==> src/rtl/pe_pkg.sv <==
// pe_pkg: shared fixed-point widths, types and saturation helper for the PE array paths.
package pe_pkg;
  localparam int IW = 24;
  localparam int FW = 8;
  localparam int DW = IW + FW;
  localparam int GUARD = 8;
  localparam int ACC_W = DW + GUARD;
  localparam int LANES = 7;
  typedef logic signed [DW-1:0] word_t;
  typedef logic signed [ACC_W-1:0] acc_t;
  typedef enum logic {ACC, OUT} state_t;
  localparam word_t SAT_MAX = 32'h7FFF_FFFF;
  localparam word_t SAT_MIN = 32'h8000_0000;
  function automatic word_t sat_dw(input logic signed [ACC_W:0] v);
    return (&v[ACC_W:DW-1] || ~|v[ACC_W:DW-1]) ? v[DW-1:0] : (v[ACC_W] ? SAT_MIN : SAT_MAX);
  endfunction
endpackage

==> src/rtl/psum_lane_post.sv <==
// psum_lane_post: per-lane bias add, saturation to DW bits and optional ReLU.
module psum_lane_post #(
  parameter int DW = pe_pkg::DW,
  parameter int ACC_W = pe_pkg::ACC_W,
  parameter bit RELU_EN = 1'b1
) (
  input  logic [ACC_W-1:0] acc,
  input  logic [DW-1:0]    bias,
  output logic [DW-1:0]    res
);
  logic [ACC_W:0] sum;
  logic [DW-1:0]  sat;
  always_comb begin
    sum = {acc[ACC_W-1], acc} + {{(ACC_W+1-DW){bias[DW-1]}}, bias};
    // in range only when every bit above the DW sign bit matches it
    sat = (&sum[ACC_W:DW-1] || ~|sum[ACC_W:DW-1]) ? sum[DW-1:0] : {sum[ACC_W], {(DW-1){~sum[ACC_W]}}};
    res = (RELU_EN && sat[DW-1]) ? '0 : sat;
  end
endmodule

==> src/rtl/psum_acc1x1.sv <==
// psum_acc1x1: accumulates 1x1 PE products across input channels, adds bias, saturates,
// applies ReLU and hands LANES results downstream over valid/ready.
module psum_acc1x1 #(
  parameter int LANES = pe_pkg::LANES,
  parameter int IW = 24,
  parameter int FW = 8,
  parameter int GUARD = 8,
  parameter int MAX_BEATS = 512,
  parameter int RELU_EN = 1,
  localparam int DW = IW + FW,
  localparam int ACC_W = DW + GUARD,
  localparam int CW = $clog2(MAX_BEATS + 1)
) (
  input  logic                clk,
  input  logic                rst,
  input  logic                in_valid,
  output logic                in_ready,
  input  logic [LANES*DW-1:0] psum_i,
  input  logic                in_last,
  input  logic [DW-1:0]       bias_i,
  output logic                out_valid,
  input  logic                out_ready,
  output logic [LANES*DW-1:0] res_o,
  output logic [CW-1:0]       beat_cnt_o,
  output logic                ovf_o
);
  pe_pkg::state_t state, state_nx;
  logic                first;
  logic [ACC_W-1:0]    acc [LANES];
  logic [ACC_W-1:0]    acc_nx [LANES];
  logic [DW-1:0]       bias_r, bias_sel;
  logic [LANES*DW-1:0] post;
  logic [CW-1:0]       cnt_nx;
  logic                take, hit, done;

  assign take = in_valid && in_ready;
  assign cnt_nx = first ? CW'(1) : beat_cnt_o + CW'(1);
  assign hit = cnt_nx == CW'(MAX_BEATS);
  assign done = take && (in_last || hit);
  // a single-beat group must see this beat's bias, not the stale register
  assign bias_sel = first ? bias_i : bias_r;

  for (genvar k = 0; k < LANES; k++) begin : g_lane
    logic [ACC_W-1:0] ext;
    assign ext = {{GUARD{psum_i[k*DW+DW-1]}}, psum_i[k*DW +: DW]};
    assign acc_nx[k] = first ? ext : acc[k] + ext;
    psum_lane_post #(.DW(DW), .ACC_W(ACC_W), .RELU_EN(RELU_EN != 0)) u_post (
      .acc(acc_nx[k]),
      .bias(bias_sel),
      .res(post[k*DW +: DW])
    );
  end

  always_comb begin
    state_nx = state;
    in_ready = state == pe_pkg::ACC;
    out_valid = state == pe_pkg::OUT;
    if (in_ready && done) state_nx = pe_pkg::OUT;
    if (out_valid && out_ready) state_nx = pe_pkg::ACC;
  end

  always_ff @(posedge clk or posedge rst) begin
    if (rst) begin
      state <= pe_pkg::ACC;
      first <= 1'b1;
      for (int i = 0; i < LANES; i++) acc[i] <= '0;
      bias_r <= '0;
      res_o <= '0;
      beat_cnt_o <= '0;
      ovf_o <= 1'b0;
    end else begin
      state <= state_nx;
      if (take) begin
        for (int i = 0; i < LANES; i++) acc[i] <= acc_nx[i];
        bias_r <= bias_sel;
        beat_cnt_o <= cnt_nx;
        first <= 1'b0;
      end
      if (done) res_o <= post;
      if (take && hit && !in_last) ovf_o <= 1'b1;
      if (out_valid && out_ready) begin
        first <= 1'b1;
        beat_cnt_o <= '0;
      end
    end
  end
endmodule

==> config.mk <==
export PLATFORM = ihp-sg13g2
export DESIGN_NAME = psum_acc1x1
export DESIGN_NICKNAME = d
export VERILOG_FILES = /design/src/rtl/pe_pkg.sv /design/src/rtl/psum_lane_post.sv /design/src/rtl/psum_acc1x1.sv
export SDC_FILE = /design/constraint.sdc
export NUM_CORES = 2
export LEC_CHECK = 0
export BUFFER_PORTS_ARGS = -buffer_cell sg13g2_buf_2
export CORE_ASPECT_RATIO = 1.25
export CORE_UTILIZATION = 64
export CTS_CLUSTER_SIZE = 6
export DETAILED_ROUTE_END_ITERATION = 8
export PLACE_DENSITY = 0.92
export SLEW_MARGIN = 20
export SYNTH_ARGS = -nofsm -noshare
export SYNTH_HDL_FRONTEND = slang
export SYNTH_SLANG_ARGS = --single-unit
==> constraint.sdc <==
create_clock -name clk -period 13.1 [get_ports clk]
set_input_delay 1.31 -clock clk [delete_from_list [all_inputs] [get_ports clk]]
set_output_delay 1.31 -clock clk [all_outputs]
set_load 0.03 [all_outputs]
==> ihp-sg13g2_excerpts/config.mk <==
# Some lines of ihp-sg13g2/config.mk
# The design's config.mk overrides what is set with ?=.
export DONT_USE_CELLS += \
sg13g2_lgcp_1 \
sg13g2_sighold \
sg13g2_slgcp_1 \
sg13g2_dfrbp_2
export MIN_ROUTING_LAYER    ?= Metal2
export MAX_ROUTING_LAYER    ?= Metal5
==> ihp-sg13g2_excerpts/tech.lef <==
# Some lines of ihp-sg13g2/lef/sg13g2_tech.lef
LAYER Metal1
  TYPE ROUTING ;
  DIRECTION HORIZONTAL ;
  PITCH 0.42 ;
  WIDTH 0.16 ;
END Metal1
LAYER Metal2
  TYPE ROUTING ;
  DIRECTION VERTICAL ;
  PITCH 0.48 ;
  WIDTH 0.20 ;
END Metal2
LAYER Metal3
  TYPE ROUTING ;
  DIRECTION HORIZONTAL ;
  PITCH 0.42 ;
  WIDTH 0.20 ;
END Metal3
LAYER Metal4
  TYPE ROUTING ;
  DIRECTION VERTICAL ;
  PITCH 0.48 ;
  WIDTH 0.20 ;
END Metal4
LAYER Metal5
  TYPE ROUTING ;
  DIRECTION HORIZONTAL ;
  PITCH 0.42 ;
  WIDTH 0.20 ;
END Metal5
# Some lines of ihp-sg13g2/lef/sg13g2_stdcell.lef
SITE CoreSite
  CLASS CORE ;
  SIZE 0.48 BY 3.78 ;
END CoreSite
==> ihp-sg13g2_excerpts/setRC.tcl <==
# Some lines of ihp-sg13g2/setRC.tcl
# Resistance in kohm and capacitance in pF, per um of wire. Final timing uses extracted values instead.
set_layer_rc -layer Metal2 -resistance 2.53519E-03 -capacitance 1.69121E-04
set_layer_rc -layer Metal3 -resistance 1.54329E-03 -capacitance 1.82832E-04
set_layer_rc -layer Metal4 -resistance 6.31424E-04 -capacitance 1.66454E-04
set_layer_rc -layer Metal5 -resistance 6.84051E-04 -capacitance 8.57431E-05
set_wire_rc -signal -resistance 2.07259E-03 -capacitance 1.73072E-04
set_wire_rc -clock -resistance 2.48603E-03 -capacitance 1.44812E-04
==> ihp-sg13g2_excerpts/cells.lib <==
/* Excerpt of the cell library that the flow read, with its values unchanged. It holds, for a
   selection of cell families, the type with the most instances after synthesis. It also covers part
   of the worst setup path after layout. Delay tables are given for some arcs of that path. Where
   several tables fit an arc's edges, the slowest sets its delay; tables that set no delay on this
   path are left out. Further tables are examples, with their first few index points only. Other
   cells, attributes and tables are omitted. */
/* ihp-sg13g2/lib/sg13g2_stdcell_typ_1p20V_25C.lib */
library (sg13g2_stdcell_typ_1p20V_25C) {
  delay_model : table_lookup;
  capacitive_load_unit (1,pf);
  leakage_power_unit : "1pW";
  time_unit : "1ns";
  voltage_unit : "1V";
  input_threshold_pct_fall : 50;
  input_threshold_pct_rise : 50;
  nom_temperature : 25;
  nom_voltage : 1.2;
  output_threshold_pct_fall : 50;
  output_threshold_pct_rise : 50;
  slew_lower_threshold_pct_fall : 20;
  slew_lower_threshold_pct_rise : 20;
  slew_upper_threshold_pct_fall : 80;
  slew_upper_threshold_pct_rise : 80;
  operating_conditions (sg13g2_stdcell_typ_1p20V_25C) {
    process : 1;
    temperature : 25;
    voltage : 1.2;
  }
  power_lut_template (POWER_7x7ds1) {
    variable_1 : input_transition_time;
    variable_2 : total_output_net_capacitance;
  }
  lu_table_template (TIMING_DELAY_7x7ds1) {
    variable_1 : input_net_transition;
    variable_2 : total_output_net_capacitance;
  }
  cell (sg13g2_a22oi_1) {
    area : 10.8486;
    pin (Y) {
      direction : "output";
      function : "!((A1*A2)+(B1*B2))";
      timing () {
        related_pin : "B1";
        timing_sense : negative_unate;
        timing_type : combinational;
        when : "(A1 * !A2)";
        cell_fall (TIMING_DELAY_7x7ds1) {
          index_1 ("0.0186, 0.0966, 0.174, 0.3294, 0.6408, 1.263, 2.5074");
          index_2 ("0.001, 0.0234, 0.039, 0.0648, 0.108, 0.18, 0.3");
          values ( \
            "0.0392895, 0.132523, 0.196442, 0.30198, 0.478713, 0.772767, 1.26256", \
            "0.0650739, 0.169775, 0.234439, 0.340291, 0.517098, 0.811561, 1.30114", \
            "0.0807496, 0.201356, 0.269038, 0.376183, 0.553323, 0.847641, 1.33809", \
            "0.101953, 0.253105, 0.329126, 0.443632, 0.624518, 0.919581, 1.40981", \
            "0.129183, 0.333669, 0.427206, 0.559187, 0.756708, 1.06264, 1.55541", \
            "0.164868, 0.452975, 0.575339, 0.742205, 0.976654, 1.3183, 1.8381", \
            "0.213162, 0.613124, 0.787726, 1.0131, 1.31454, 1.73101, 2.32556" \
          );
        }
      }
    }
    pin (A1) {
      direction : "input";
      capacitance : 0.00310361;
      rise_capacitance : 0.00308057;
      fall_capacitance : 0.00312665;
    }
    pin (A2) {
      direction : "input";
      capacitance : 0.00309569;
      rise_capacitance : 0.00314706;
      fall_capacitance : 0.00304433;
    }
    pin (B1) {
      direction : "input";
      capacitance : 0.00303787;
      rise_capacitance : 0.00317505;
      fall_capacitance : 0.0029007;
    }
    pin (B2) {
      direction : "input";
      capacitance : 0.00301539;
      rise_capacitance : 0.00307879;
      fall_capacitance : 0.002952;
    }
  }
  cell (sg13g2_buf_1) {
    area : 7.2576;
    cell_leakage_power : 110.317;
    pin (X) {
      direction : "output";
      function : "A";
      internal_power () {
        related_pin : "A";
        rise_power (POWER_7x7ds1) {
          index_1 ("0.0186, 0.0966, 0.174");
          index_2 ("0.001, 0.0234, 0.039");
          values ( \
            "0.00571442, 0.00612442, 0.00611389", \
            "0.00544305, 0.00577911, 0.00585591", \
            "0.00548104, 0.00572757, 0.00573619" \
          );
        }
      }
    }
    pin (A) {
      direction : "input";
      capacitance : 0.00226339;
      rise_capacitance : 0.00229273;
      fall_capacitance : 0.00223405;
    }
  }
  cell (sg13g2_nand2_1) {
    area : 7.2576;
    cell_leakage_power : 81.2456;
    pin (Y) {
      direction : "output";
      function : "!(A*B)";
    }
    pin (A) {
      direction : "input";
      capacitance : 0.00288593;
      rise_capacitance : 0.00292764;
      fall_capacitance : 0.00284422;
    }
    pin (B) {
      direction : "input";
      capacitance : 0.00297812;
      rise_capacitance : 0.00309603;
      fall_capacitance : 0.0028602;
    }
  }
  cell (sg13g2_nor4_1) {
    area : 10.8864;
    pin (Y) {
      direction : "output";
      function : "!(A+B+C+D)";
      timing () {
        related_pin : "C";
        timing_sense : negative_unate;
        timing_type : combinational;
        cell_fall (TIMING_DELAY_7x7ds1) {
          index_1 ("0.0186, 0.0966, 0.174, 0.3294, 0.6408, 1.263, 2.5074");
          index_2 ("0.001, 0.0234, 0.039, 0.0648, 0.108, 0.18, 0.3");
          values ( \
            "0.0292068, 0.0805655, 0.115359, 0.17273, 0.268886, 0.428424, 0.694622", \
            "0.0591846, 0.127837, 0.164971, 0.223182, 0.3191, 0.478807, 0.744991", \
            "0.0762581, 0.164032, 0.206986, 0.269991, 0.36816, 0.527997, 0.794021", \
            "0.0988753, 0.218884, 0.273313, 0.348912, 0.458717, 0.624486, 0.89124", \
            "0.128001, 0.298578, 0.372956, 0.472194, 0.608739, 0.800557, 1.08461", \
            "0.161195, 0.408584, 0.514906, 0.65203, 0.836714, 1.08117, 1.4199", \
            "0.192162, 0.544527, 0.702036, 0.90352, 1.15986, 1.49871, 1.94061" \
          );
        }
      }
    }
    pin (A) {
      direction : "input";
      capacitance : 0.00298675;
      rise_capacitance : 0.0029524;
      fall_capacitance : 0.00302109;
    }
    pin (B) {
      direction : "input";
      capacitance : 0.003003;
      rise_capacitance : 0.00299387;
      fall_capacitance : 0.00301212;
    }
    pin (C) {
      direction : "input";
      capacitance : 0.00297233;
      rise_capacitance : 0.00298617;
      fall_capacitance : 0.00295848;
    }
    pin (D) {
      direction : "input";
      capacitance : 0.00283259;
      rise_capacitance : 0.00292446;
      fall_capacitance : 0.00274073;
    }
  }
  cell (sg13g2_o21ai_1) {
    area : 9.072;
    cell_leakage_power : 126.64;
    pin (Y) {
      direction : "output";
      function : "!((A1+A2)*B1)";
      internal_power () {
        related_pin : "B1";
        rise_power (POWER_7x7ds1) {
          index_1 ("0.0186, 0.0966, 0.174");
          index_2 ("0.001, 0.0234, 0.039");
          values ( \
            "0.00172614, 0.00224959, 0.00224182", \
            "0.00156982, 0.00200902, 0.00204874", \
            "0.00172095, 0.00186158, 0.00200056" \
          );
        }
      }
    }
    pin (A1) {
      direction : "input";
      capacitance : 0.00337155;
      rise_capacitance : 0.00346418;
      fall_capacitance : 0.00327892;
    }
    pin (A2) {
      direction : "input";
      capacitance : 0.0033406;
      rise_capacitance : 0.00352754;
      fall_capacitance : 0.00315366;
    }
    pin (B1) {
      direction : "input";
      capacitance : 0.00320963;
      rise_capacitance : 0.00329962;
      fall_capacitance : 0.00311964;
    }
  }
}
[Yosys cells after proc, flatten, opt, wreduce, memory -nomap -nowiden]
Index checks and enable logic that the tools add are counted.
Operators by class
  equal/unequal tests: 1
  div/mod/pow operators: 0
  mux-type cells: 29
  add/subtract/negate cells: 15
  reductions and logical operators: 38
  multipliers: 0
  shift operators: 0
  bitwise logic cells: 8
  magnitude comparators: 0
Operator list (number)
  40-bit by 32-bit adder with 41-bit output: 7
  40-bit adder: 7
  40-bit two-way mux: 7
  32-bit two-way mux: 8
  31-bit two-way mux: 7
  10-bit AND reduction: 7
  10-bit OR reduction: 7
  10-bit two-way mux: 3
  10-bit by 1-bit adder with 10-bit output, second input constant: 1
  10-bit equality test, second input constant: 1
  1-bit zero test: 8
  1-bit logical OR: 8
  1-bit inverter: 8
  1-bit logical AND: 6
  1-bit two-way mux: 4
  2-bit nonzero test: 2
Word-level totals
  bits in writable memories: 0
  bits in read-only memories: 0
  latch bits: 0
  memories: 0
  word-level logic and storage cells: 104
  input bits: 261
  register bits after elaboration: 549

[Logic depth before layout (Yosys ltp)]
  depth in word-level cells: 8
  gate-level depth with buffers: 42
  depth with buffers taken out: 25

[Hierarchy]
Synthesis repeated with hierarchy kept, for this count alone.
Unflattened totals
  cell total of the unflattened synthesis: 8877
  area, all modules: 112829.3 sq um
Modules (own cells, without submodules)
  psum_acc1x1: times used 1, area each 77042.2 sq um, cells an instance 5419
  psum_lane_post: times used 7, area each 5112.4 sq um, cells an instance 494

[Worst setup path after synthesis]
No wires, ideal clock.
  path kind: input to register
  from: input psum_i[128]
  to: register res_o[128]
  setup slack: 7.313 ns
  arrival time: 5.651 ns
  cell stages on the path: 39
  library setup time: 0.136 ns
  path through: buf_8 > a21o_2 > buf_8 > a21oi_2 > buf_8 > mux2_1 > xor2_1 > a221oi_1 > o21ai_1 > a21o_1 > buf_4 > a221oi_1 > a221oi_1 > or4_1 > buf_4 > a221oi_1 > buf_2 > a221oi_1 > [... 3 more ...] > a221oi_1 > a221oi_1 > buf_4 > a221oi_1 > buf_8 > a221oi_1 > or4_1 > or3_1 > buf_4 > and2_1 > buf_4 > or4_1 > a221oi_1 > a22oi_1 > nor2_2 > buf_8 > buf_16 > a221oi_1
On the way
  longest elaborated chain between the ends: 8
  elaborated cells on any way between the ends: 10
Ends and longest elaborated chain
  start, declared: RTL line psum_acc1x1.sv:18  | input logic [LANES*DW-1:0] psum_i,
  40-bit adder: RTL line psum_acc1x1.sv:46  | assign acc_nx[k] = first ? ext : acc[k] + ext;
  40-bit two-way mux (*): RTL line psum_acc1x1.sv:46
  40-bit by 32-bit adder with 41-bit output (*): RTL line psum_lane_post.sv:14  | sum = {acc[ACC_W-1], acc} + {{(ACC_W+1-DW){bias[DW-1]}}, bias};
  10-bit OR reduction: RTL line psum_lane_post.sv:16  | sat = (&sum[ACC_W:DW-1] || ~|sum[ACC_W:DW-1]) ? sum[DW-1:0] : {sum[ACC_W], {(DW-1){~sum[ACC_W]}}};
  1-bit zero test: RTL line psum_lane_post.sv:16
  1-bit logical OR: RTL line psum_lane_post.sv:16
  32-bit two-way mux (*): RTL line psum_lane_post.sv:16
  31-bit two-way mux (*): RTL line psum_lane_post.sv:17  | res = (RELU_EN && sat[DW-1]) ? '0 : sat;
  end signal, assigned: RTL line psum_acc1x1.sv:79  | if (done) res_o <= post;
  end, declared: RTL line psum_acc1x1.sv:23  | output logic [LANES*DW-1:0] res_o,
Every way passes the cells marked *; elsewhere a longest branch is shown, timed or not.
A chain may end at the register's enable or synchronous reset.

[Worst setup path in the final report]
  from: input psum_i[32]
  to: register res_o[48]
Same word-level chain as after synthesis.

[Cells and area after synthesis, for the excerpt's cell types]
Cells by type
  buf_1: number 971, area of all instances 7047.1 sq um
  nand2_1: number 967, area of all instances 7018.1 sq um
  o21ai_1: number 852, area of all instances 7729.3 sq um
  a22oi_1: number 256, area of all instances 2777.2 sq um
  nor4_1: number 124, area of all instances 1349.9 sq um
  types not in the excerpt (38): number 5866, area of all instances 83736.4 sq um
  all cells: number 9036, area of all instances 109658.1 sq um

[Slew, load and delay along the final worst setup path]
Loads are pin plus wire capacitance. Wire resistance can move a delay away from a plain table lookup.
Launch
  path kind: input to register
  arrival at the input port: 1.3100 ns
Arcs
  buf_2: timing arc A to X, edges rise to rise, wire delay to the input 0.0003 ns, slew at the input 0.0005 ns, fanout 8, load capacitance 0.0436 pF, arc delay 0.1118 ns
  a22oi_1: timing arc B1 to Y, edges rise to fall, wire delay to the input 0.0010 ns, slew at the input 0.0971 ns, fanout 6, load capacitance 0.0260 pF, arc delay 0.1808 ns
  o21ai_1: timing arc A1 to Y, edges fall to rise, wire delay to the input 0.0003 ns, slew at the input 0.1765 ns, fanout 3, load capacitance 0.0129 pF, arc delay 0.2048 ns
  nand3_1: timing arc B to Y, edges rise to fall, wire delay to the input 0.0001 ns, slew at the input 0.1664 ns, fanout 4, load capacitance 0.0276 pF, arc delay 0.2761 ns
  a21o_1: timing arc A1 to X, edges fall to fall, wire delay to the input 0.0013 ns, slew at the input 0.2485 ns, fanout 6, load capacitance 0.0392 pF, arc delay 0.2597 ns
  nand3_1: timing arc A to Y, edges fall to rise, wire delay to the input 0.0019 ns, slew at the input 0.1321 ns, fanout 3, load capacitance 0.0201 pF, arc delay 0.1340 ns
  a221oi_1: timing arc B2 to Y, edges rise to fall, wire delay to the input 0.0005 ns, slew at the input 0.1138 ns, fanout 5, load capacitance 0.0634 pF, arc delay 0.3535 ns
  nor4_2: timing arc A to Y, edges fall to rise, wire delay to the input 0.0045 ns, slew at the input 0.3990 ns, fanout 6, load capacitance 0.0251 pF, arc delay 0.3382 ns
  o21ai_1: timing arc A1 to Y, edges rise to fall, wire delay to the input 0.0004 ns, slew at the input 0.2773 ns, fanout 3, load capacitance 0.0253 pF, arc delay 0.2469 ns
  a221oi_1: timing arc B2 to Y, edges fall to rise, wire delay to the input 0.0008 ns, slew at the input 0.1861 ns, fanout 6, load capacitance 0.0386 pF, arc delay 0.5025 ns
  nor4_1: timing arc C to Y, edges rise to fall, wire delay to the input 0.0010 ns, slew at the input 0.5314 ns, fanout 1, load capacitance 0.0064 pF, arc delay 0.1542 ns
  nor4_2: timing arc B to Y, edges fall to rise, wire delay to the input 0.0000 ns, slew at the input 0.1156 ns, fanout 6, load capacitance 0.0620 pF, arc delay 0.5001 ns
  [... 5 more ...]
  nor4_1: timing arc B to Y, edges fall to rise, wire delay to the input 0.0002 ns, slew at the input 0.1457 ns, fanout 1, load capacitance 0.0061 pF, arc delay 0.2083 ns
  o21ai_1: timing arc A1 to Y, edges rise to fall, wire delay to the input 0.0001 ns, slew at the input 0.1697 ns, fanout 3, load capacitance 0.0145 pF, arc delay 0.1587 ns
  nand3_1: timing arc A to Y, edges fall to rise, wire delay to the input 0.0003 ns, slew at the input 0.1561 ns, fanout 1, load capacitance 0.0043 pF, arc delay 0.0731 ns
  nand4_1: timing arc C to Y, edges rise to fall, wire delay to the input 0.0000 ns, slew at the input 0.0587 ns, fanout 6, load capacitance 0.0316 pF, arc delay 0.3367 ns
  buf_1: timing arc A to X, edges fall to fall, wire delay to the input 0.0006 ns, slew at the input 0.3656 ns, fanout 4, load capacitance 0.0246 pF, arc delay 0.2022 ns
  mux2_1: timing arc S to X, edges fall to fall, wire delay to the input 0.0002 ns, slew at the input 0.0865 ns, fanout 1, load capacitance 0.0036 pF, arc delay 0.1425 ns
  nor2_1: timing arc B to Y, edges fall to rise, wire delay to the input 0.0000 ns, slew at the input 0.0411 ns, fanout 1, load capacitance 0.0064 pF, arc delay 0.0750 ns
  a221oi_1: timing arc C1 to Y, edges rise to fall, wire delay to the input 0.0001 ns, slew at the input 0.0721 ns, fanout 1, load capacitance 0.0040 pF, arc delay 0.0512 ns
  a221oi_1: timing arc B1 to Y, edges fall to rise, wire delay to the input 0.0000 ns, slew at the input 0.0749 ns, fanout 5, load capacitance 0.0821 pF, arc delay 0.8326 ns
  buf_1: timing arc A to X, edges rise to rise, wire delay to the input 0.0018 ns, slew at the input 1.0583 ns, fanout 8, load capacitance 0.0536 pF, arc delay 0.3755 ns
  buf_1: timing arc A to X, edges rise to rise, wire delay to the input 0.0030 ns, slew at the input 0.2271 ns, fanout 8, load capacitance 0.0435 pF, arc delay 0.2368 ns
  nand2b_1: timing arc A_N to Y, edges rise to rise, wire delay to the input 0.0019 ns, slew at the input 0.1829 ns, fanout 1, load capacitance 0.0056 pF, arc delay 0.1218 ns
At the end point
  arrival time: 8.2746 ns
  required time: 13.3322 ns
  setup slack: 5.0577 ns

==> load_flow_metrics.sql <==
INSERT INTO impl_metrics (metric_group, metric, value, unit) VALUES
('global_routing', 'grt_start_max_net_pins', '17', ''),
('route', 'wirelength', '302', 'mm'),
('worst_setup_path', 'crit_path_start', 'psum_i[32]', ''),
('route', 'detailroute.via_count', '67600', ''),
('yosys', 'synth.top_cells.by_area', 'sg13g2_dfrbpq_1 (24%), sg13g2_xnor2_1 (8.2%), sg13g2_o21ai_1 (7.0%)', ''),
('route', 'via_per_inst', '7.65', ''),
('clocking', 'h_tree_depth', '4', ''),
('worst_setup_path', 'setup.worst_path.end_class', 'flip-flop', ''),
('worst_setup_path', 'cp.arrival', '8.27', 'ns'),
('worst_setup_path', 'critical_path.slowest_cell', 'sg13g2_a221oi_1', ''),
('sta', 'tns', '0', 'ns'),
('route', 'drtPass1Iterations', '6', ''),
('worst_setup_path', 'setup.worst_path.start_class', 'input pin', ''),
('place', 'dp_slack', '4.77', 'ns'),
('outcome', 'status', 'finished with violations', ''),
('worst_setup_path', 'critical_path.endpoint', 'res_o[48]', ''),
('sta', 'max_clock_freq', '124', 'MHz'),
('yosys', 'yosysTopAreaCellShare', '24.2', '%'),
('power_and_ir_drop', 'irDropWorstVdd', '4.73', 'mV'),
('clocking', 'tritoncts', 'built', ''),
('global_routing', 'first_global_vias', '59100', ''),
('yosys', 'syn-instance-count', '9036', ''),
('run', 'drv.max_cap_violation_count', '0', ''),
('final_layout', 'drive_gt1_share', '7.83', '%'),
('place', 'post-dp-hpwl', '241', 'mm'),
('final_layout', 'layout-area-overhead-vs-synth', '0.905', '%'),
('worst_setup_path', 'reg2reg_slack', '5.28', 'ns'),
('clocking', 'cts_setup_buffers', '0', ''),
('global_routing', 'grt_overflow', '0', ''),
('worst_hold_path', 'worstHoldPathType', 'flip-flop to flip-flop', ''),
('power_and_ir_drop', 'power_leakage', '4450', 'nW'),
('worst_setup_path', 'critical_path.reg2reg.endpoint', 'res_o[3]', ''),
('final_layout', 'nNetsFinal', '9091', ''),
('sta', 'period_share', '61.4', '%'),
('yosys', 'ys_seq_area_share', '24.2', '%'),
('floorplan', 'fp.coreArea', '170000', 'um^2'),
('worst_setup_path', 'startpoint_of_the_most_critical_register_to_register_path', 'first', ''),
('yosys', 'synth_most_common_cell', 'sg13g2_buf_1', ''),
('floorplan', 'n_tap_cell', '0', ''),
('floorplan', 'dieArea', '202000', 'um^2'),
('route', 'detail-route-antenna-nets', '0', ''),
('route', 'remaining_drc_errors', '0', ''),
('worst_setup_path', 'r2r_depth', '36', ''),
('clocking', 'ctsRootBufferMaster', 'sg13g2_buf_16', ''),
('place', 'numPortBuffers', '490', ''),
('power_and_ir_drop', 'power.total', '14.4', 'mW'),
('sta', 'timing.slew.headroom', '56.7', '%'),
('place', 'place.gp.congestion', '0.592', ''),
('route', 'initialDrtViolationCount', '8164', ''),
('global_routing', 'global_route.usage.total', '18.6', '%'),
('worst_setup_path', 'critical_path.max_fanout', '8', ''),
('sta', 'rsz_0062_raised_after_global_routing', 'no', ''),
('clocking', 'clk_path_buf_depth', '3', ''),
('floorplan', 'die_height', '498', 'um'),
('sta', 'final_slew_violations', '0', ''),
('yosys', 'synthDominantAreaCellType', 'sg13g2_dfrbpq_1', ''),
('yosys', 'synthesis.area', '110000', 'um^2'),
('clocking', 'ctsHoldBuffers', '0', ''),
('clocking', 'cts.clk_slew.worst_paths', '0.02', 'ns'),
('power_and_ir_drop', 'power_per_cell_area', '130', 'nW/um^2'),
('yosys', 'synth_top_flop_cell', 'sg13g2_dfrbpq_1', ''),
('yosys', 'ys_types', '43', ''),
('sta', 'layout_setup_ws', '5.06', 'ns'),
('clocking', 'cts.sink_count', '542', ''),
('outcome', 'violated_checks', 'fanout limit', ''),
('sta', 'skew', '0.0268', 'ns'),
('floorplan', 'ioPinCount', '498', ''),
('sta', 'fanout_violations', '1', ''),
('sta', 'report.final.setup_viol', '0', ''),
('final_layout', 'fillCellCount', '8485', ''),
('yosys', 'yosys_register_bits', '542', '');
==> layer usage <==
metal / wire [um] / GRT usage (%) / vias up / part of all wire [%]
Metal1: - / - / 30400 / -
Metal2: 128000 / 45.0 / 30800 / 42
Metal3: 120000 / 26.1 / 6114 / 40
Metal4: 52000 / 5.50 / 263 / 17
Metal5: 1920 / 0.0521 / - / 0.64
==> worst min path at each step <==
stage | depth (start not counted) | slack [ns] | from | end
floorplan | 2 | 0.26 | acc[268] | acc[268]
global placement | 2 | 0.27 | bias_r[25] | bias_r[25]
detailed placement | 2 | 0.28 | bias_r[25] | bias_r[25]
CTS | 2 | 0.29 | bias_r[25] | bias_r[25]
global route | 2 | 0.31 | bias_r[25] | bias_r[25]
finish | 2 | 0.29 | bias_r[25] | bias_r[25]
==> logic make-up after synthesis <==
group	count (synthesis)	share of synthesized area [%]
xor gates and xnor gates	766	10.1
other	1	0.00662
AOI/OAI and AO/OA	2202	20.7
muxes	112	1.89
buffers and inverters	1795	13.8
DFF	542	24.2
and+or+nand+nor	3618	29.3
==> final cells by class <==
cell class              count  area (um^2)  share of cell area [%]
tie cells                   7         50.8                  0.0459
diodes                      1         5.44                 0.00492
multi-input cells        6698        68000                    61.4
repair buffers           1128         9080                    8.20
clock inverters             1         10.9                 0.00984
inverters                 345         1880                    1.70
flip-flops and latches    542        26600                    24.0
clock buffers             113         5130                    4.63
==> per-stage QoR <==
stage	area, um^2	util (%)	cells
6_report	111000	64.9	8835
2_1_floorplan	110000	-	9042
4_1_cts	111000	64.9	8834
5_1_grt	111000	64.9	8834
3_5_place_dp	106000	61.9	8720
3_3_place_gp	106000	61.9	8720
==> cell usage in the layout (no fill, tap or decap), types with 2 or more instances in the layout <==
cell type          n
sg13g2_buf_2     490
sg13g2_nand3_1   290
sg13g2_tielo       7
sg13g2_and3_1     77
sg13g2_a22oi_1   256
sg13g2_or4_2       2
sg13g2_nor2b_1   109
sg13g2_mux4_1      2
sg13g2_nor3_1    271
sg13g2_nor4_1    124
sg13g2_nand2b_1  249
sg13g2_nand2b_2    7
sg13g2_nand4_1   162
sg13g2_or2_1     150
sg13g2_or3_1      72
sg13g2_mux2_1    109
sg13g2_inv_1     345
sg13g2_and3_2      2
sg13g2_a21oi_2    18
sg13g2_a21oi_1   618
sg13g2_nor2_1    697
sg13g2_nor4_2     28
sg13g2_or4_1      41
sg13g2_nand2_2     7
sg13g2_a21o_1    206
sg13g2_nor3_2      8
sg13g2_and4_1     42
sg13g2_dfrbpq_1  542
sg13g2_buf_16    113
sg13g2_xor2_1    149
sg13g2_buf_1     638
sg13g2_nor2_2     13
sg13g2_nand2_1   967
sg13g2_a221oi_1  251
sg13g2_and2_1    221
sg13g2_xnor2_1   617
sg13g2_o21ai_1   852
sg13g2_nand3b_1   78
==> critical path, delay by kind of cell <==
kind,cells,cell delay (ns)
and+or+nand+nor,11,2.36
buffers and inverters,4,0.93
muxes,1,0.14
AOI/OAI and AO/OA,12,3.28
xor gates and xnor gates,1,0.22
==> sequential cells by signal, summed over array words and instances, names as in the netlist <==
signal,flops
bias_r,32
out_valid,1
acc,280
first,1
beat_cnt_o,10
ovf_o,1
res_o,217
==> report_power, final <==
| group | switching [mW] | total (mW) | internal, mW |
|---|---|---|---|
| registers | 0.600 | 3.85 | 3.25 |
| logic | 5.43 | 8.65 | 3.21 |
| clock network | 0.625 | 1.88 | 1.25 |
Note: power is estimated with default switching activity, not from simulation.
